## config.mk

```make
export PLATFORM = asap7
export DESIGN_NAME = peak_uart_tx
export DESIGN_NICKNAME = d
export VERILOG_FILES = /design/src/rtl/peak_uart_tx.sv
export SDC_FILE = /design/constraint.sdc
export NUM_CORES = 1
export LEC_CHECK = 0
export BUFFER_PORTS_ARGS = -buffer_cell BUFx2_ASAP7_75t_R
export CORE_ASPECT_RATIO = 1.4
export CORE_MARGIN = 2
export CORE_UTILIZATION = 32
export CORNER = BC
export DETAILED_ROUTE_END_ITERATION = 7
export SYNTH_ARGS = -nofsm -noshare
export SYNTH_HDL_FRONTEND = slang
export SYNTH_SLANG_ARGS = --single-unit
```

## constraint.sdc

```tcl
# times in ps, capacitances in fF
create_clock -name clock -period 347 [get_ports clock]
set_clock_uncertainty 20 [all_clocks]
set_input_delay 34.7 -clock clock [delete_from_list [all_inputs] [get_ports clock]]
set_output_delay 34.7 -clock clock [all_outputs]
set_load 5 [all_outputs]
```

## src/rtl/peak_uart_tx.sv

```systemverilog
// Sends a snapshot of the four peak-hold channels as a 6-byte 8N1 UART frame:
// 0xAA, max_1..max_4, then the 8-bit sum of the four values.
module peak_uart_tx #(
   parameter int CLKS_PER_BIT  = 434,
   parameter int PERIOD_CYCLES = 0
) (
   input  logic       clock,
   input  logic       reset,
   input  logic       send,
   input  logic [7:0] max_1,
   input  logic [7:0] max_2,
   input  logic [7:0] max_3,
   input  logic [7:0] max_4,
   output logic       tx,
   output logic       busy,
   output logic       frame_done
);

   localparam int CW = $clog2(CLKS_PER_BIT);
   localparam int TW = (PERIOD_CYCLES > 2) ? $clog2(PERIOD_CYCLES) : 1;
   localparam logic [CW-1:0] BIT_LAST   = CW'(CLKS_PER_BIT - 1);
   localparam logic [TW-1:0] TIMER_LAST = TW'((PERIOD_CYCLES > 0) ? PERIOD_CYCLES - 1 : 0);
   localparam logic [7:0]    HEADER     = 8'hAA;
   localparam logic [2:0]    LAST_BYTE  = 3'd5;
   localparam logic [2:0]    LAST_BIT   = 3'd7;

   typedef enum logic [1:0] {
      ST_IDLE  = 2'd0,
      ST_START = 2'd1,
      ST_DATA  = 2'd2,
      ST_STOP  = 2'd3
   } state_t;

   function automatic logic [7:0] frame_checksum(
      input logic [7:0] a,
      input logic [7:0] b,
      input logic [7:0] c,
      input logic [7:0] d
   );
      logic [9:0] sum;
      sum = {2'b00, a} + {2'b00, b} + {2'b00, c} + {2'b00, d};
      return sum[7:0];
   endfunction

   state_t          state_q;
   logic [TW-1:0]   timer_q;
   logic [TW-1:0]   timer_d;
   logic            timer_tc_s;
   logic            trig_s;
   logic [CW-1:0]   clk_cnt_q;
   logic [2:0]      bit_idx_q;
   logic [2:0]      byte_idx_q;
   logic [7:0]      shift_q;
   logic            pending_q;
   logic [7:0]      snap1_q;
   logic [7:0]      snap2_q;
   logic [7:0]      snap3_q;
   logic [7:0]      snap4_q;
   logic [7:0]      chk_q;
   logic [7:0]      cur_byte_s;
   logic            tx_q;
   logic            busy_q;
   logic            done_q;

   // Free-running period timer; wraps at terminal count regardless of frame activity.
   always_comb begin
      timer_tc_s = 1'b0;
      timer_d    = timer_q;
      if (PERIOD_CYCLES != 0) begin
         timer_tc_s = (timer_q == TIMER_LAST);
         if (timer_tc_s) begin
            timer_d = '0;
         end else begin
            timer_d = timer_q + TW'(1);
         end
      end else begin
         timer_d = '0;
      end
   end

   assign trig_s = send | timer_tc_s;

   // Byte currently being serialised, selected by position in the frame.
   always_comb begin
      cur_byte_s = HEADER;
      case (byte_idx_q)
         3'd0:    cur_byte_s = HEADER;
         3'd1:    cur_byte_s = snap1_q;
         3'd2:    cur_byte_s = snap2_q;
         3'd3:    cur_byte_s = snap3_q;
         3'd4:    cur_byte_s = snap4_q;
         3'd5:    cur_byte_s = chk_q;
         default: cur_byte_s = HEADER;
      endcase
   end

   // Period timer register.
   always_ff @(posedge clock) begin
      if (reset) begin
         timer_q <= '0;
      end else begin
         timer_q <= timer_d;
      end
   end

   // Frame sequencer: snapshot on accept, then START/DATA/STOP per byte.
   always_ff @(posedge clock) begin
      if (reset) begin
         state_q    <= ST_IDLE;
         clk_cnt_q  <= '0;
         bit_idx_q  <= 3'd0;
         byte_idx_q <= 3'd0;
         shift_q    <= 8'h00;
         pending_q  <= 1'b0;
         snap1_q    <= 8'h00;
         snap2_q    <= 8'h00;
         snap3_q    <= 8'h00;
         snap4_q    <= 8'h00;
         chk_q      <= 8'h00;
         tx_q       <= 1'b1;
         busy_q     <= 1'b0;
         done_q     <= 1'b0;
      end else begin
         done_q <= 1'b0;
         if (trig_s && (state_q != ST_IDLE)) begin
            pending_q <= 1'b1;
         end
         case (state_q)
            ST_IDLE: begin
               tx_q   <= 1'b1;
               busy_q <= 1'b0;
               if (trig_s || pending_q) begin
                  snap1_q    <= max_1;
                  snap2_q    <= max_2;
                  snap3_q    <= max_3;
                  snap4_q    <= max_4;
                  chk_q      <= frame_checksum(max_1, max_2, max_3, max_4);
                  pending_q  <= 1'b0;
                  byte_idx_q <= 3'd0;
                  bit_idx_q  <= 3'd0;
                  clk_cnt_q  <= '0;
                  tx_q       <= 1'b0;
                  busy_q     <= 1'b1;
                  state_q    <= ST_START;
               end
            end
            ST_START: begin
               if (clk_cnt_q == BIT_LAST) begin
                  clk_cnt_q <= '0;
                  bit_idx_q <= 3'd0;
                  tx_q      <= cur_byte_s[0];
                  shift_q   <= {1'b0, cur_byte_s[7:1]};
                  state_q   <= ST_DATA;
               end else begin
                  clk_cnt_q <= clk_cnt_q + CW'(1);
               end
            end
            ST_DATA: begin
               if (clk_cnt_q == BIT_LAST) begin
                  clk_cnt_q <= '0;
                  if (bit_idx_q == LAST_BIT) begin
                     tx_q    <= 1'b1;
                     state_q <= ST_STOP;
                  end else begin
                     bit_idx_q <= bit_idx_q + 3'd1;
                     tx_q      <= shift_q[0];
                     shift_q   <= {1'b0, shift_q[7:1]};
                  end
               end else begin
                  clk_cnt_q <= clk_cnt_q + CW'(1);
               end
            end
            ST_STOP: begin
               if (clk_cnt_q == BIT_LAST) begin
                  clk_cnt_q <= '0;
                  if (byte_idx_q < LAST_BYTE) begin
                     byte_idx_q <= byte_idx_q + 3'd1;
                     tx_q       <= 1'b0;
                     state_q    <= ST_START;
                  end else begin
                     tx_q    <= 1'b1;
                     busy_q  <= 1'b0;
                     done_q  <= 1'b1;
                     state_q <= ST_IDLE;
                  end
               end else begin
                  clk_cnt_q <= clk_cnt_q + CW'(1);
               end
            end
            default: begin
               tx_q    <= 1'b1;
               busy_q  <= 1'b0;
               state_q <= ST_IDLE;
            end
         endcase
      end
   end

   assign tx         = tx_q;
   assign busy       = busy_q;
   assign frame_done = done_q;

endmodule
```

## asap7_excerpts/config.mk

```make
# From asap7/config.mk (excerpt)
# The design's config.mk overrides what is set with ?=.
export DONT_USE_CELLS          = *x1p*_ASAP7* *xp*_ASAP7*
export DONT_USE_CELLS          += SDF* ICG*
export PLACE_DENSITY ?= 0.60
export MIN_ROUTING_LAYER       ?= M2
export MIN_CLK_ROUTING_LAYER   ?= M4
export MAX_ROUTING_LAYER       ?= M7
```

## asap7_excerpts/tech.lef

```lef
# From asap7/lef/asap7_tech_1x_201209.lef (excerpt)
LAYER M2
  TYPE ROUTING ;
  DIRECTION HORIZONTAL ;
  WIDTH 0.018 ;
  PITCH 0.045 0.036 ;
END M2
LAYER M3
  TYPE ROUTING ;
  DIRECTION VERTICAL ;
  PITCH 0.036 ;
  WIDTH 0.018 ;
END M3
LAYER M4
  TYPE ROUTING ;
  DIRECTION HORIZONTAL ;
  PITCH 0.048 ;
  WIDTH 0.024 ;
END M4
LAYER M5
  TYPE ROUTING ;
  DIRECTION VERTICAL ;
  PITCH 0.048 ;
  WIDTH 0.024 ;
END M5
LAYER M6
  TYPE ROUTING ;
  DIRECTION HORIZONTAL ;
  PITCH 0.064 ;
  WIDTH 0.032 ;
END M6
LAYER M7
  TYPE ROUTING ;
  DIRECTION VERTICAL ;
  PITCH 0.064 ;
  WIDTH 0.032 ;
  TYPE ROUTING ;
  DIRECTION VERTICAL ;
END M7
# From asap7/lef/asap7sc7p5t_28_R_1x_220121a.lef (excerpt)
SITE asap7sc7p5t
  CLASS CORE ;
  SIZE 0.054 BY 0.270 ;
END asap7sc7p5t
```

## asap7_excerpts/setRC.tcl

```tcl
# From asap7/setRC.tcl (excerpt)
# kohm/um and fF/um, for estimates until the routed wires are extracted.
set_layer_rc -layer M2 -resistance 4.62311E-02 -capacitance 1.84542E-01
set_layer_rc -layer M3 -resistance 3.63251E-02 -capacitance 1.53955E-01
set_layer_rc -layer M4 -resistance 2.03083E-02 -capacitance 1.89434E-01
set_layer_rc -layer M5 -resistance 1.93005E-02 -capacitance 1.71593E-01
set_layer_rc -layer M6 -resistance 1.18619E-02 -capacitance 1.76146E-01
set_layer_rc -layer M7 -resistance 1.25311E-02 -capacitance 1.47030E-01
set_wire_rc -signal -resistance 3.23151E-02 -capacitance 1.73323E-01
set_wire_rc -clock -resistance 5.13971E-02 -capacitance 1.44549E-01
```

## asap7_excerpts/cells.lib

```liberty
/* An excerpt, not the whole library; the values are those that the flow read. It holds, for a
   selection of cell families, the type with the most instances after synthesis of the first run. It
   also covers part of the worst setup path after layout of the first run. Delay tables are given
   for some arcs of that path. Of an arc's conditions, only those that set its delay on the path are
   kept. The other tables are samples, cut to their first index points. All files have the units and
   conditions of the first. Everything else is left out. */
/* asap7/lib/NLDM/asap7sc7p5t_INVBUF_RVT_FF_nldm_220122.lib.gz */
library (asap7sc7p5t_INVBUF_RVT_FF_nldm_211120) {
  delay_model : table_lookup;
  capacitive_load_unit (1,ff);
  leakage_power_unit : "1pW";
  time_unit : "1ps";
  voltage_unit : "1V";
  input_threshold_pct_fall : 50;
  input_threshold_pct_rise : 50;
  nom_temperature : 0;
  nom_voltage : 0.77;
  output_threshold_pct_fall : 50;
  output_threshold_pct_rise : 50;
  slew_lower_threshold_pct_fall : 10;
  slew_lower_threshold_pct_rise : 10;
  slew_upper_threshold_pct_fall : 90;
  slew_upper_threshold_pct_rise : 90;
  operating_conditions (PVT_0P77V_0C) {
    process : 1;
    temperature : 0;
    voltage : 0.77;
  }
  lu_table_template (delay_template_7x7_x1) {
    variable_1 : input_net_transition;
    variable_2 : total_output_net_capacitance;
  }
  cell (INVx1_ASAP7_75t_R) {
    area : 0.04374;
    leakage_power () {
      value : 32.6162;
    }
    pin (Y) {
      direction : output;
      function : "!A";
      timing () {
        related_pin : "A";
        timing_sense : negative_unate;
        timing_type : combinational;
        cell_rise (delay_template_7x7_x1) {
          index_1 ("5, 10, 20, 40, 80, 160, 320");
          index_2 ("0.72, 1.44, 2.88, 5.76, 11.52, 23.04, 46.08");
          values ( \
            "5.14806, 7.10554, 10.9386, 18.4988, 33.611, 63.8098, 124.057", \
            "6.61307, 8.77241, 12.5882, 20.1878, 35.2695, 65.3812, 125.717", \
            "8.68634, 11.5546, 16.0743, 23.6779, 38.7117, 68.7532, 129.057", \
            "11.5826, 15.3862, 21.4407, 30.6086, 45.8807, 76.0423, 136.01", \
            "15.5679, 20.7902, 28.861, 41.2033, 59.6935, 89.9615, 149.886", \
            "21.3729, 28.3053, 39.0587, 55.8996, 80.5968, 117.616, 178.899", \
            "30.1036, 39.2435, 53.6985, 75.924, 109.691, 159.007, 233.942" \
          );
        }
      }
    }
    pin (A) {
      direction : input;
      capacitance : 0.683716;
      rise_capacitance : 0.683678;
      fall_capacitance : 0.683716;
    }
  }
}
/* asap7/lib/NLDM/asap7sc7p5t_OA_RVT_FF_nldm_211120.lib.gz */
library (asap7sc7p5t_OA_RVT_FF_nldm_211120) {
  cell (OA211x2_ASAP7_75t_R) {
    area : 0.11664;
    leakage_power () {
      value : 109.87;
    }
    pin (Y) {
      direction : output;
      function : "(A1 * B * C) + (A2 * B * C)";
    }
    pin (A1) {
      direction : input;
      capacitance : 0.541166;
      rise_capacitance : 0.536639;
      fall_capacitance : 0.541166;
    }
    pin (A2) {
      direction : input;
      capacitance : 0.570419;
      rise_capacitance : 0.570067;
      fall_capacitance : 0.570419;
    }
    pin (B) {
      direction : input;
      capacitance : 0.437017;
      rise_capacitance : 0.437017;
      fall_capacitance : 0.430291;
    }
    pin (C) {
      direction : input;
      capacitance : 0.447261;
      rise_capacitance : 0.447261;
      fall_capacitance : 0.439142;
    }
  }
}
/* asap7/lib/NLDM/asap7sc7p5t_SIMPLE_RVT_FF_nldm_211120.lib.gz */
library (asap7sc7p5t_SIMPLE_RVT_FF_nldm_250407) {
  lu_table_template (delay_template_7x7) {
    variable_1 : input_net_transition;
    variable_2 : total_output_net_capacitance;
  }
  cell (FAx1_ASAP7_75t_R) {
    area : 0.20412;
    pin (CON) {
      direction : output;
      function : "(!A * !B) + (!A * !CI) + (!B * !CI)";
    }
    pin (SN) {
      direction : output;
      function : "(A * B * !CI) + (A * !B * CI) + (!A * B * CI) + (!A * !B * !CI)";
      timing () {
        related_pin : "A";
        timing_sense : positive_unate;
        timing_type : combinational;
        when : "(B * !CI)";
        cell_fall (delay_template_7x7) {
          index_1 ("5, 10, 20, 40, 80, 160, 320");
          index_2 ("0.72, 1.44, 2.88, 5.76, 11.52, 23.04, 46.08");
          values ( \
            "26.9074, 35.9573, 53.8866, 89.5446, 160.719, 303.03, 587.386", \
            "28.2328, 37.3191, 55.275, 90.941, 162.141, 304.508, 589.011", \
            "30.541, 39.719, 57.7367, 93.4378, 164.741, 307.017, 591.633", \
            "34.4299, 43.9708, 62.355, 98.2969, 169.592, 311.942, 596.311", \
            "40.7412, 51.1259, 70.4789, 107.418, 179.176, 321.575, 606.08", \
            "49.6909, 61.5897, 83.4369, 123.359, 197.517, 340.925, 625.303", \
            "63.1944, 77.2056, 102.421, 147.541, 228.737, 377.575, 664.641" \
          );
        }
      }
    }
    pin (A) {
      direction : input;
      capacitance : 2.04328;
      rise_capacitance : 2.04328;
      fall_capacitance : 2.0414;
    }
    pin (B) {
      direction : input;
      capacitance : 2.24198;
      rise_capacitance : 2.23871;
      fall_capacitance : 2.24198;
    }
    pin (CI) {
      direction : input;
      capacitance : 1.65129;
      rise_capacitance : 1.64904;
      fall_capacitance : 1.65129;
    }
  }
  cell (NAND2x1_ASAP7_75t_R) {
    area : 0.08748;
    cell_leakage_power : 73.0228;
    leakage_power () {
      value : 73.0228;
    }
    pin (Y) {
      direction : output;
      function : "(!A) + (!B)";
    }
    pin (A) {
      direction : input;
      capacitance : 1.07898;
      rise_capacitance : 1.07898;
      fall_capacitance : 1.04531;
    }
    pin (B) {
      direction : input;
      capacitance : 1.08055;
      rise_capacitance : 1.07894;
      fall_capacitance : 1.08055;
    }
  }
  cell (XNOR2x2_ASAP7_75t_R) {
    area : 0.16038;
    pin (Y) {
      direction : output;
      function : "(A * B) + (!A * !B)";
      timing () {
        related_pin : "A";
        timing_sense : negative_unate;
        timing_type : combinational;
        when : "!B";
        cell_fall (delay_template_7x7) {
          index_1 ("5, 10, 20, 40, 80, 160, 320");
          index_2 ("1.44, 2.88, 5.76, 11.52, 23.04, 46.08, 92.16");
          values ( \
            "24.3923, 26.9705, 31.2209, 38.5951, 52.3085, 79.1739, 132.686", \
            "25.8455, 28.4222, 32.6686, 40.0431, 53.757, 80.6334, 134.165", \
            "28.2334, 30.7988, 35.0457, 42.4132, 56.1296, 83.0013, 136.508", \
            "31.4746, 34.0404, 38.2794, 45.6578, 59.3704, 86.2208, 139.728", \
            "35.9253, 38.4857, 42.7374, 50.1081, 63.826, 90.6592, 144.152", \
            "41.8263, 44.3964, 48.6466, 56.0365, 69.7574, 96.5921, 150.071", \
            "49.7777, 52.2602, 56.5202, 63.9578, 77.6851, 104.574, 158.075" \
          );
        }
      }
    }
    pin (A) {
      direction : input;
      capacitance : 1.08224;
      rise_capacitance : 1.07583;
      fall_capacitance : 1.08224;
    }
    pin (B) {
      direction : input;
      capacitance : 1.01434;
      rise_capacitance : 1.01434;
      fall_capacitance : 0.918217;
    }
  }
}
/* asap7/lib/NLDM/asap7sc7p5t_SEQ_RVT_FF_nldm_220123.lib */
library (asap7sc7p5t_SEQ_RVT_FF_nldm_220123) {
  power_lut_template (passive_power_template_7x1) {
    variable_1 : input_transition_time;
  }
  cell (DFFHQNx1_ASAP7_75t_R) {
    area : 0.2916;
    leakage_power () {
      value : 150.698;
    }
    pin (QN) {
      direction : output;
      function : "IQN";
    }
    pin (CLK) {
      direction : input;
      capacitance : 0.52201;
      rise_capacitance : 0.517449;
      fall_capacitance : 0.52201;
      internal_power () {
        when : "(!D * !QN)";
        fall_power (passive_power_template_7x1) {
          index_1 ("5, 10, 20");
          values ( \
            "0.729938, 0.724046, 0.718802" \
          );
        }
      }
    }
    pin (D) {
      direction : input;
      capacitance : 0.62135;
      rise_capacitance : 0.62135;
      fall_capacitance : 0.619256;
    }
    ff (IQN,IQNN) {
      clocked_on : "CLK";
      next_state : "!D";
    }
  }
}
```

Word level (Yosys, flattened, before mapping)
Index checks and enable logic that the tools add are counted.
{ "totals": {"regBits": 69, "mem_count": 0, "inputBits": 35, "latchBits": 0, "out_inout_bits": 3, "romBits": 0, "mem_bits_rw": 0, "wordCells": 94} }
{ "classes": {"n_bitwise": 2, "n_mux": 37, "eq_ne": 18, "order_cmp": 1, "add_sub_neg": 6, "n_mul": 0, "reduce_logical": 16, "n_div": 0, "n_shift": 0} }
{ "ops": {"columns": ["cell", "n"], "rows": [
  ["$pmux 8 s5", 1],
  ["$add 8x8->8", 3],
  ["$mux 8", 3],
  ["$mux 3", 6],
  ["$mux 9", 2],
  ["$pmux 9 s2", 1],
  ["$ne 2x2->1 const B", 8],
  ["$pmux 8 s2", 1],
  ["$mux 1", 13],
  ["$mux 2", 5],
  ["$reduce_and 5->1", 2],
  ["$add 9x1->9 const B", 1],
  ["$eq 3x3->1 const B", 3],
  ["$eq 9x9->1 const B", 1],
  ["$pmux 3 s3", 1],
  ["$pmux 2 s4", 1],
  ["$reduce_and 4->1", 2],
  ["$add 3x1->3 const B", 2],
  ["$eq 3x2->1 const B", 2],
  ["$pmux 3 s2", 1],
  ["$reduce_and 3->1", 2],
  ["$reduce_bool 2->1", 3],
  ["$reduce_or 3->1", 2],
  ["$eq 2x2->1 const B", 2],
  ["11 further kinds", 12]
]} }

Logic depth before layout (Yosys ltp)
Gate-level depths: netlist of the first run.
{ "depth": {"ltp_word": 5, "depth_mapped": 10, "depth_no_buf": 10} }

Worst setup path before layout of the first run
Ideal clock, no wire load.
{ "synth_path": {"path_type": "input port to flip-flop", "start": "input max_1[1]", "end": "register chk_q[7]", "stages": 10, "slack_ps": 30.8, "arrival_ps": 286.1, "required_time_ps": 316.9, "setup_ps": 10.1, "path_cell_list": "FAx1 > FAx1 > INVx1 > OR3x1 > FAx1 > MAJx2 > AO221x1 > NAND2x1 > XNOR2x2 > OA211x2"} }
{ "synth_between": {"elab_chain_len": 3} }
{ "synth_rtl": {"columns": ["element", "line_no", "source"], "rows": [
  ["start: declaration", "10", "input logic [7:0] max_1,"],
  ["$add 8x8->8 (3 in series)", "41", "sum = {2'b00, a} + {2'b00, b} + {2'b00, c} + {2'b00, d};"],
  ["end signal: assignment", "137", "chk_q <= frame_checksum(max_1, max_2, max_3, max_4);"],
  ["end: declaration", "59", "logic [7:0] chk_q;"]
]} }
Every way passes these cells.
A chain may end at the register's enable or synchronous reset.

Worst setup path in the final report of the first run
{ "layout_path": {"start": "input max_1[2]", "end": "register chk_q[7]"} }
The elaborated chain is that of the path after synthesis.

Cells and area after synthesis of the first run, for the excerpt's cell types
{ "synth_cell_usage": {"columns": ["lib_cell", "n", "area_um2"], "rows": [
  ["DFFHQNx1", 68, 19.829],
  ["NAND2x1", 66, 5.774],
  ["OA211x2", 48, 5.599],
  ["INVx1", 46, 2.012],
  ["FAx1", 14, 2.858],
  ["XNOR2x2", 12, 1.925],
  ["types not in the excerpt (32)", 193, 19.246],
  ["total", 447, 57.241]
]} }

Worst setup path after layout of the first run, arc by arc
Extracted parasitics: loads include the wires, and delays are computed at the effective capacitance, not at the whole load.
{ "layout_launch": {"path_type": "input port to flip-flop", "input_arrival_ps": 34.7} }
{ "layout_path_arcs": {"columns": ["lib_cell", "arc", "edges", "wire_delay_in_ps", "input_slew_ps", "fanout", "load_fF", "cell_delay_ps"], "rows": [
  ["BUFx2", "A -> Y", "fall -> fall", 0.1, 0.2, 1, 0.75, 10.8],
  ["BUFx2", "A -> Y", "fall -> fall", 0.1, 5.2, 1, 0.66, 12.3],
  ["BUFx2", "A -> Y", "fall -> fall", 0.0, 5.0, 2, 2.73, 15.3],
  ["FAx1", "A -> SN", "fall -> fall", 0.1, 10.3, 1, 0.73, 28.4],
  ["INVx1", "A -> Y", "fall -> rise", 0.1, 19.6, 1, 1.85, 12.7],
  ["FAx1", "CI -> SN", "rise -> rise", 0.2, 16.2, 3, 3.30, 59.4],
  ["FAx1", "CI -> CON", "rise -> fall", 0.4, 71.0, 2, 2.25, 33.1],
  ["MAJx2", "C -> Y", "fall -> fall", 0.2, 43.0, 2, 2.12, 28.7],
  ["AO221x1", "B2 -> Y", "fall -> fall", 0.4, 11.0, 1, 1.12, 22.5],
  ["NAND2x1", "A -> Y", "fall -> rise", 0.1, 10.8, 1, 1.10, 10.7],
  ["XNOR2x2", "A -> Y", "rise -> fall", 0.1, 12.6, 1, 0.64, 25.0],
  ["OA211x2", "A2 -> Y", "fall -> fall", 0.0, 6.5, 1, 0.65, 21.1]
]} }
{ "layout_path_end": {"arrival_ps": 316.5, "required_time_ps": 371.9, "slack_ps": 55.4} }

==> metrics.md, run 1 <==
| Metric | Value |
|---|---|
| Final Cycle Share | `0.840` |
| Sw Ratio | `0.281` |
| Area of the multi-input gates | `33.3 um2` |
| Worst Setup End Kind | `flip-flop` |
| Setup TNS | `0 ps` |
| Post-CTS setup buffers | `0` |
| Post_cts resized | `0` |
| DR vias | `4180` |
| CTS HTree Levels | `3` |
| Hold_buf cts | `about 50` |
| Worst slew pin tran | `98.5 ps` |
| Post-synth cell types | `38` |
| Drt first pass iters | `2` |
| Num CTS Buffers | `9` |
| Post-synth top area share | `0.346` |
| Worst setup margin | `approximately 55 ps` |
| Critical path, cell by cell | `BUFx2 -> BUFx2 -> BUFx2 -> FAx1 -> INVx1 -> FAx1 -> FAx1 -> MAJx2 -> AO221x1 -> NAND2x1 -> XNOR2x2 -> OA211x2` |
| Clock Sinks | `68` |
| Fin crit period | `between 200 and 300 ps` |
| Synth Area per Inst | `0.128 um2` |
| Root Driver | `BUFx4` |
| Combinational share of power | `0.297` |
| Syn Inst Count | `447` |
| Diode count | `0` |
| DR vias/cell | `6.43` |
| Register area share after synthesis | `0.346` |
| CTS tree | `built` |
| Slowest stage delay, CP | `~59 ps` |
| Die width | `between 15 and 20 um` |
| CP Class | `primary input to flip-flop` |
| Core area | `176 um2` |
| Worst-path clk slew | `18 ps` |
| Status | `complete, no violations` |
| Asr flop ratio synth | `0` |
| Worst slew margin | `0.692` |
| CP max stage cell | `FAx1` |
| Synthesized flop and latch total | `68` |
| Register area | `19.8 um2` |
| Maximum vdd drop | `roughly 4.9 mV` |
| Peak Freq | `around 3400 MHz` |
| Final max-slew violation count | `0` |
| Share of layout cells above drive strength 1 | `0.446` |
| Full die area | `between 300 and 400 um2` |
| CP arrival | `317 ps` |
| GRT overflow | `0` |
| Area contributors post-synth | `DFFHQNx1 (35%), NAND2x1 (10%), OA211x2 (9.8%), FAx1 (5.0%), AO21x1 (4.3%)` |
| Cell Count, Final, Fillers Out | `650` |
| Leakage | `between 40 and 50 nW` |
| Synthesized area | `~57 um2` |
| Main synth FF type | `DFFHQNx1` |
| Pwr per Cell Area | `around 14000 nW/um2` |
| Max clock buf depth | `2` |
| # fillers | `slightly above 800` |
| Seq pwr share | `0.377` |
| Inst Count DP | `between 500 and 600` |
| GP Congestion | `approximately 0.55` |
| Net Sw Power | `around 0.27 mW` |
| RSZ-0062 raised after global routing | `no` |
| Post-Syn Nets | `496` |
| Total wire length | `1.19 mm` |
| Area delta synth->final | `19.7%` |
| Max-Cap Viols | `0` |
| Initial Utilization | `0.325` |
| Global-route wire length before repair | `slightly below 2 mm` |
| Synthesis warning total | `1` |
| Post-DP HPWL | `846 um` |
| Power, Total | `about 0.95 mW` |
| HP Class | `primary input to flip-flop` |
| Vias in the first global route | `slightly above 4000` |
| Commonest non-fill, non-tap cell in the layout | `BUFx2` |
| Worst-path maximum fanout | `3` |
| Row Count | `58` |
| Post-Place Worst Slack | `roughly 18 ps` |
| Initial DRC count | `106` |
| Most frequent cells in the layout | `BUFx2 (90), DFFHQNx1 (68), NAND2x1 (66)` |
| Wire per inst | `1.82 um` |
| Final Hold Viols | `0` |
| Critical path required time | `roughly 370 ps` |
| Worst Setup Start Kind | `primary input` |
| Remaining DRCs | `0` |
| Cell taking the most area after synthesis | `DFFHQNx1` |
| Antenna viol nets, final | `0` |
| Hold WS | `between 1.5 and 2 ps` |
| Final Net Count | `roughly 580` |
| Final setup viols | `0` |
| Largest net degree at the start of global routing | `53` |
| Die height | `about 20 um` |
| Clock Latency Late Sink | `approximately 47 ps` |
| Overall routing resource usage | `0.0488` |
| Port Buf Inserts | `37` |
| Clock network fraction of total power | `0.326` |
| Pint | `just under 0.7 mW` |
| Boundary Pins | `38` |
==> registers in the layout, indices dropped and copies added (netlist names) <==
name / cells
snap2_q: 8
tx: 1
busy: 1
state_q: 2
bit_idx_q: 3
shift_q: 7
clk_cnt_q: 9
chk_q: 8
frame_done: 1
snap1_q: 8
snap4_q: 8
byte_idx_q: 3
snap3_q: 8
pending_q: 1
==> cells by family after synthesis <==
| logic type | count (synthesis) | synth area share |
|---|---|---|
| adders and majority gates | 16 | 0.0545 |
| buffers and inverters | 74 | 0.0726 |
| AOI/OAI and AO/OA | 124 | 0.248 |
| and+or+nand+nor | 150 | 0.237 |
| DFF | 68 | 0.346 |
| xor gates and xnor gates | 15 | 0.0420 |
==> per-layer routing <==
layer  GRT usage  up-vias  wire (um)
M7             0        -          0
M6             0        0          0
M4       0.00934       39         49
M1             -     1665          -
M2        0.0981     2309        446
M3         0.108      167        640
M5        0.0202        0         49
==> synthesized netlist by cell type (2+ instances only) <==
cell type,n
OA211x2,48
OA21x2,13
AOI211x1,3
OA222x2,2
BUFx2,19
INVx1,46
XNOR2x2,12
NAND2x1,66
AND4x2,2
AND4x1,4
AND2x2,19
OR4x1,2
AOI22x1,2
OR3x1,20
AO221x1,2
MAJx2,2
OAI21x1,6
BUFx3,8
FAx1,14
OR2x2,13
AOI21x1,9
AO32x1,3
AO21x1,28
OA22x2,2
AND3x1,9
XOR2x2,3
NOR2x1,12
DFFHQNx1,68
==> path summary, 6_finish.rpt <==
kind                           startpoint                      end  slack [ps]  depth (start not counted)
setup / recovery                 max_1[2]    chk_q[7]$_SDFFE_PP0P_          55                         12
hold / removal                   max_4[4]  snap4_q[4]$_SDFFE_PP0P_           2                          3
setup reg to reg  state_q[1]$_SDFFE_PP0P_  snap1_q[1]$_SDFFE_PP0P_          81                          5
hold reg to reg     chk_q[1]$_SDFFE_PP0P_    chk_q[1]$_SDFFE_PP0P_          20                          1
==> power by group through the flow <==
stage          Clock (mW)  Sequential, mW  Combinational [mW]
4_1_cts             0.312           0.359               0.282
3_3_place_gp            0           0.370               0.268
6_report            0.310           0.359               0.282
3_5_place_dp            0           0.369               0.269
5_1_grt             0.321           0.360               0.295
2_1_floorplan           0           0.365               0.237
==> critical path, delay by kind of cell <==
kind / cells / cell delay (ps)
adder cells (fa/ha/maj): 4 / 150
XOR/XNOR: 1 / 25
AND/OR/NAND/NOR: 1 / 11
buffers and inverters: 4 / 51
AO/OA/AOI/OAI: 2 / 44
==> area by class of cell <==
cell class                 count  area share
clock buffer                  14      0.0353
timing repair buffer          98       0.108
clock inverter                 2     0.00255
tap                          116      0.0494
multi-input combinational    305       0.485
inverter                      47      0.0302
sequential                    68       0.289
==> per-stage QoR <==
step,util,area (um2)
floorplan,-,57.2
global placement,0.353,62.2
detailed placement,0.353,62.2
CTS,0.388,68.3
global route,0.390,68.5
finish,0.390,68.5
Power figures use the tool's default switching activity.
==> run 2: changes to the inputs <==
==> constraint.sdc (replaced) <==
# times in ps, capacitances in fF
create_clock -name clock -period 280 [get_ports clock]
set_clock_uncertainty 20 [all_clocks]
set_input_delay 28 -clock clock [delete_from_list [all_inputs] [get_ports clock]]
set_output_delay 28 -clock clock [all_outputs]
set_load 5 [all_outputs]
==> run 2 against run 1 <==
Net effect: critical path depth decreased by 1; global-route usage increased by 0.17 points; combinational power increased by 33%; first-iteration DRC count decreased by 10%; critical endpoint unchanged; sequential share of layout area decreased by 0.70 points; hold slack improved by 0.73 ps; register-to-register slack got worse by 49 ps; final area increased by 2.5%; die area unchanged.
==> metrics.md, run 2 (synthesized netlist as in run 1, its figures left out) <==
| Metric | Value |
|---|---|
| Power, Total | `1.12 mW (+18%)` |
| Wire per inst | `1.79 um (-1.6%)` |
| Total wire length | `1.22 mm (+2.6%)` |
| Port Buf Inserts | `37 (unchanged)` |
| DR vias/cell | `6.23 (-3.1%)` |
| RSZ-0062 raised after global routing | `no` |
| Post-Place Worst Slack | `-39.3 ps (-57.1 ps)` |
| Worst-path maximum fanout | `2 (-1)` |
| Critical path required time | `299 ps (-73 ps)` |
| Row Count | `58 (unchanged)` |
| Largest Register | `clk_cnt_q` |
| Largest net degree at the start of global routing | `33 (-38%)` |
| Pint | `0.799 mW (+17%)` |
| Final Cycle Share | `0.953` |
| Final setup viols | `0 (unchanged)` |
| Net Sw Power | `0.326 mW (+22%)` |
| Full die area | `303 um2 (unchanged)` |
| Die height | `19.8 um (unchanged)` |
| Area delta synth->final | `22.7%` |
| Clock Latency Late Sink | `47 ps (about the same)` |
| Die width | `15.3 um (unchanged)` |
| Leakage | `44.9 nW (+2.6%)` |
| Final Hold Viols | `0 (unchanged)` |
| Setup TNS | `0 ps (unchanged)` |
| Commonest non-fill, non-tap cell in the layout | `BUFx2` |
| Worst setup margin | `13.2 ps (-42.2 ps)` |
| HP Class | `primary input to flip-flop` |
| Worst slew margin | `0.727 (+0.0347)` |
| Boundary Pins | `38 (unchanged)` |
| Final Net Count | `607 (+5.0%)` |
| Combinational share of power | `0.334 (+0.037)` |
| GP Congestion | `0.571 (+4.2%)` |
| Post_cts resized | `0 (unchanged)` |
| Fin crit period | `about 270 ps` |
| CTS HTree Levels | `3 (unchanged)` |
| Drt first pass iters | `3 (+1)` |
| M3 WL post-DR | `662 um (+3.4%)` |
| Share of layout cells above drive strength 1 | `0.473 (+0.0276)` |
| Seq pwr share | `0.394 (+0.017)` |
| Num CTS Buffers | `9 (unchanged)` |
| Worst-path clk slew | `17 ps (about the same)` |
| Remaining DRCs | `0 (unchanged)` |
| M2 wire length | `443 um (-0.67%)` |
| Sw Ratio | `0.290 (+0.00866)` |
| CTS tree | `built` |
| Most frequent cells in the layout | `BUFx2 (104), DFFHQNx1 (68), NAND2x1 (66)` |
| Initial DRC count | `95 (-10%)` |
| Worst Setup Start Kind | `primary input` |
| Initial Utilization | `0.325 (unchanged)` |
| Pwr per Cell Area | `16000 nW/um2 (+15%)` |
| Max clock buf depth | `2 (unchanged)` |
| Max FFs per register | `9 (unchanged)` |
| Status | `complete, no violations` |
| GRT overflow | `0 (unchanged)` |
| Maximum vdd drop | `5.74 mV (+18%)` |
| Final max-slew violation count | `0 (unchanged)` |
| Worst Setup End Kind | `flip-flop` |
| Global-route wire length before repair | `1.95 mm (+1.1%)` |
| Diode count | `0 (unchanged)` |
| Post-DP HPWL | `893 um (+5.6%)` |
| Clock Sinks | `68 (unchanged)` |
| CP Class | `primary input to flip-flop` |
| Root Driver | `BUFx4` |
| CP arrival | `285 ps (-31 ps)` |
| Peak Freq | `roughly 3700 MHz` |
| Core area | `176 um2 (unchanged)` |
| Clock network fraction of total power | `0.272 (-0.054)` |
| Overall routing resource usage | `0.0505 (+0.00165)` |
| Antenna viol nets, final | `0 (unchanged)` |
| Max-Cap Viols | `0 (unchanged)` |
| Vias in the first global route | `4145 (+1.0%)` |
| Worst slew pin tran | `87.4 ps (-11.1 ps)` |
| DR vias | `4227 (+1.1%)` |
| Detail Route M4 WL | `62 um (+27%)` |
run 2: cell count changes in the layout (fill, tap and decap cells not counted), sizes merged:
cell,delta
BUF,+28
run 2: path summary, 6_finish.rpt:
kind,start,end,slack (ps),cells past startpoint
min reg2reg,chk_q[1]$_SDFFE_PP0P_,chk_q[1]$_SDFFE_PP0P_,20,1
max,max_1[1],chk_q[7]$_SDFFE_PP0P_,13,11
min,reset,frame_done$_SDFF_PP0_,3,4
max reg2reg,state_q[1]$_SDFFE_PP0P_,snap3_q[1]$_SDFFE_PP0P_,32,6
run 2: timing repair:
action / in CTS / in global routing
setup buffers: 0 / 1
hold endpoints to repair: 45 / 1
hold buffers: 67 / 1
setup endpoints to repair: 0 / 1
run 2: power by group through the flow:
stage	Clock (mW)	Combinational, mW	Sequential (mW)
3_3_place_gp	0	0.351	0.456
2_1_floorplan	0	0.294	0.452
6_report	0.306	0.376	0.443
4_1_cts	0.308	0.376	0.443
5_1_grt	0.320	0.394	0.445
3_5_place_dp	0	0.354	0.456
run 2: metrics by stage:
step	cell area [um2]	utilization	hold WS, ps	cells
floorplan	57.2	-	4.68	447
global placement	63.3	0.360	19.6	595
detailed placement	63.3	0.360	19.9	595
CTS	70.1	0.399	0.922	677
global route	70.2	0.399	1.09	678
finish	70.2	0.399	2.66	678
run 2: per-layer routing:
metal / vias up / global-route usage / share of wire
M6: 0 / 0 / 0
M5: 0 / 0.0191 / 0.040
M7: - / 0 / 0
M4: 33 / 0.0137 / 0.051
M2: 2326 / 0.0974 / 0.36
M3: 146 / 0.113 / 0.54
M1: 1722 / - / -
run 2: critical path, stage by stage:
cell     delay [ps]
BUFx2            14
FAx1             46
FAx1             42
INVx1             9
OR3x1            27
FAx1             24
MAJx2            27
AO221x1          20
NAND2x1           8
XNOR2x2          20
OA211x2          18
run 2: cell type report:
class / instances / area (um2)
clock buffers: 13 / 1.82
well taps: 116 / 3.38
inverters: 47 / 2.07
flip-flops and latches: 68 / 19.8
multi-input cells: 305 / 33.3
clock inverters: 2 / 0.146
fillers: 853 / 106
repair buffers: 127 / 9.71
==> run 3: changes to the inputs <==
--- a/config.mk
+++ b/config.mk
@@ -11,6 +11,7 @@
 export CORE_UTILIZATION = 32
 export CORNER = BC
 export DETAILED_ROUTE_END_ITERATION = 7
+export RECOVER_POWER = 100
 export SYNTH_ARGS = -nofsm -noshare
 export SYNTH_HDL_FRONTEND = slang
 export SYNTH_SLANG_ARGS = --single-unit
==> run 3 against run 2 <==
Net effect: global-route usage unchanged; largest power group unchanged; sequential power is essentially flat; routed wire length rose by 0.41%; setup slack about the same; register-to-register slack worse by 9 ps; clock power about the same; combinational power down 1%; flip-flop and latch count stayed put; first-iteration DRC count decreased by 1.1%.
==> metrics.md, run 3 (synthesized netlist as in run 1, its figures left out) <==
| Metric | Value |
|---|---|
| Vias in the first global route | `4145 (unchanged)` |
| Post-DP HPWL | `893 um (unchanged)` |
| Peak Freq | `3750 MHz (about the same)` |
| Boundary Pins | `38 (unchanged)` |
| Final instance area | `70.0 um2 (-0.37%)` |
| Largest Register | `clk_cnt_q` |
| Clock Latency Late Sink | `47 ps (about the same)` |
| # fillers | `859 (+0.70%)` |
| Remaining DRCs | `0 (unchanged)` |
| Sw Ratio | `0.291 (+0.00113)` |
| CP arrival | `285 ps (about the same)` |
| Reg-to-reg startpoint | `state_q[1]$_SDFFE_PP0P_` |
| Worst hold endpoint | `clk_cnt_q[4]$_SDFFE_PP0P_` |
| CTS HTree Levels | `3 (unchanged)` |
| Combinational share of power | `0.331 (-0.003)` |
| Root Driver | `BUFx4` |
| M2 wire length | `442 um (-0.23%)` |
| Area delta synth->final | `22.2%` |
| Post-place instance area | `63.3 um2 (unchanged)` |
| Worst Setup Start Kind | `primary input` |
| CP max stage cell | `FAx1` |
| R2r endpoint | `snap4_q[5]$_SDFFE_PP0P_` |
| CP Class | `primary input to flip-flop` |
| Pint | `0.794 mW (-0.52%)` |
| HP Class | `primary input to flip-flop` |
| FF-to-FF setup slack | `23 ps (-9 ps)` |
| Worst-path clk slew | `17 ps (about the same)` |
| Global-route wire length before repair | `1.95 mm (unchanged)` |
| Final setup viols | `0 (unchanged)` |
| Antenna viol nets, final | `0 (unchanged)` |
| Final Hold Viols | `0 (unchanged)` |
| Leakage | `44.5 nW (-0.94%)` |
| Total wire length | `1.22 mm (+0.41%)` |
| Critical path, cell by cell | `BUFx2 -> BUFx2 -> FAx1 -> INVx1 -> FAx1 -> FAx1 -> MAJx2 -> AO221x1 -> NAND2x1 -> XNOR2x2 -> OA211x2` |
| Drt first pass iters | `3 (unchanged)` |
| Most common cell on crit path | `FAx1` |
| Status | `complete, no violations` |
| DR vias/cell | `6.31 (+1.2%)` |
| Largest net degree at the start of global routing | `33 (unchanged)` |
| Worst-path maximum fanout | `3 (+1)` |
| Diode count | `0 (unchanged)` |
| Net Sw Power | `0.326 mW (about the same)` |
| Final Cycle Share | `0.953 (about the same)` |
| RSZ-0062 raised after global routing | `no` |
| Pwr per Cell Area | `16000 nW/um2 (about the same)` |
| Worst path top cell family by delay | `adder cells` |
| Num CTS Buffers | `9 (unchanged)` |
| Slowest stage delay, CP | `60 ps (+14 ps)` |
| Hold depth | `4 (unchanged)` |
| Most frequent cells in the layout | `BUFx2 (112), DFFHQNx1 (68), NAND2x1 (66)` |
| Commonest non-fill, non-tap cell in the layout | `BUFx2` |
| Critical path required time | `299 ps (about the same)` |
| Port Buf Inserts | `37 (unchanged)` |
| Fin crit period | `267 ps (+0.0412 ps)` |
| Share of layout cells above drive strength 1 | `0.470 (-0.00356)` |
| GP Congestion | `0.571 (unchanged)` |
| M3 WL post-DR | `668 um (+0.91%)` |
| Hold path startpoint | `reset` |
| Die width | `15.3 um (unchanged)` |
| Initial DRC count | `94 (-1.1%)` |
| Clock network fraction of total power | `0.274 (+0.002)` |
| Row Count | `58 (unchanged)` |
| Full die area | `303 um2 (unchanged)` |
| Core area | `176 um2 (unchanged)` |
| Worst Setup End Kind | `flip-flop` |
| Buf/Inv on CP | `3 (+1)` |
| Die height | `19.8 um (unchanged)` |
| Final core area utilization | `0.398 (-0.00149)` |
| CTS tree | `built` |
| Worst Reg-to-Reg Cells | `5 (-1)` |
| Max-Cap Viols | `0 (unchanged)` |
| Max clock buf depth | `2 (unchanged)` |
| Worst slew pin tran | `81.8 ps (-5.65 ps)` |
| Final max-slew violation count | `0 (unchanged)` |
| Maximum vdd drop | `5.74 mV (about the same)` |
| Initial Utilization | `0.325 (unchanged)` |
| Seq pwr share | `0.395 (about the same)` |
| Wire per inst | `1.80 um (+0.41%)` |
| Max FFs per register | `9 (unchanged)` |
| Worst slew margin | `0.745 (+0.0176)` |
| Overall routing resource usage | `0.0505 (unchanged)` |
| Detail Route M4 WL | `62 um (unchanged)` |
| Clock Sinks | `68 (unchanged)` |
| Final Net Count | `607 (unchanged)` |
| GRT overflow | `0 (unchanged)` |
| DR vias | `4276 (+1.2%)` |
## run 3: per-stage QoR
| step | setup WS, ps | power [mW] | std cells | TNS [ps] | hold slack (ps) |
|---|---|---|---|---|---|
| 2_1_floorplan | -29.5 | 0.746 | 447 | -55.5 | 4.68 |
| 3_3_place_gp | -38.0 | 0.807 | 595 | -81.7 | 19.6 |
| 3_5_place_dp | -39.3 | 0.810 | 595 | -90.5 | 19.9 |
| 4_1_cts | 4.55 | 1.13 | 677 | 0 | 0.922 |
| 5_1_grt | 5.99 | 1.15 | 678 | 0 | 1.09 |
| 6_report | 13.2 | 1.12 | 678 | 0 | 2.14 |
## run 3: how the worst max path moves through the flow
stage             start               endpoint  slack (ps)  cells past startpoint
6_report       max_1[2]  chk_q[7]$_SDFFE_PP0P_          13                     11
5_1_grt        max_1[1]  chk_q[7]$_SDFFE_PP0P_           6                     11
4_1_cts        max_1[1]  chk_q[7]$_SDFFE_PP0P_           5                     12
3_5_place_dp   max_1[1]  chk_q[7]$_SDFFE_PP0P_         -39                     11
3_3_place_gp   max_1[1]  chk_q[7]$_SDFFE_PP0P_         -38                     11
2_1_floorplan  max_1[1]  chk_q[7]$_SDFFE_PP0P_         -29                     10
## run 3: layout make-up
type / count / area (um2) / area share
Inverter: 47 / 2.07 / 0.0296
Sequential cell: 68 / 19.8 / 0.283
Clock buffer: 13 / 1.82 / 0.0260
Timing Repair Buffer: 127 / 9.48 / 0.135
Tap cell: 116 / 3.38 / 0.0483
Multi-Input combinational cell: 305 / 33.2 / 0.475
Clock inverter: 2 / 0.146 / 0.00208
## run 3: repair_timing
action,CTS,global route
gates resized for setup,0,0
hold buffers,67,1
setup buffers,0,1
hold endpoints to repair,45,1
setup endpoints to repair,0,1
## run 3: tightest hold or removal path, delay by kind of cell
| family | cells | cell delay [ps] |
|---|---|---|
| buf+inv | 3 | 42 |
| simple gates | 1 | 12 |
## run 3: power groups by stage
stage                     sequential, mW  clock (mW)  combinational, mW
after floorplan                    0.452           0              0.294
final                              0.443       0.306              0.371
after detailed placement           0.456           0              0.354
after global routing               0.445       0.320              0.390
after global placement             0.456           0              0.351
after CTS                          0.443       0.308              0.376
## run 3: layer usage
| layer | up-vias | global-route usage | part of all wire |
|---|---|---|---|
| M1 | 1722 | - | - |
| M2 | 2359 | 0.0974 | 0.36 |
| M3 | 165 | 0.113 | 0.55 |
| M4 | 30 | 0.0137 | 0.051 |
| M5 | 0 | 0.0191 | 0.040 |
| M6 | 0 | 0 | 0 |
| M7 | - | 0 | 0 |
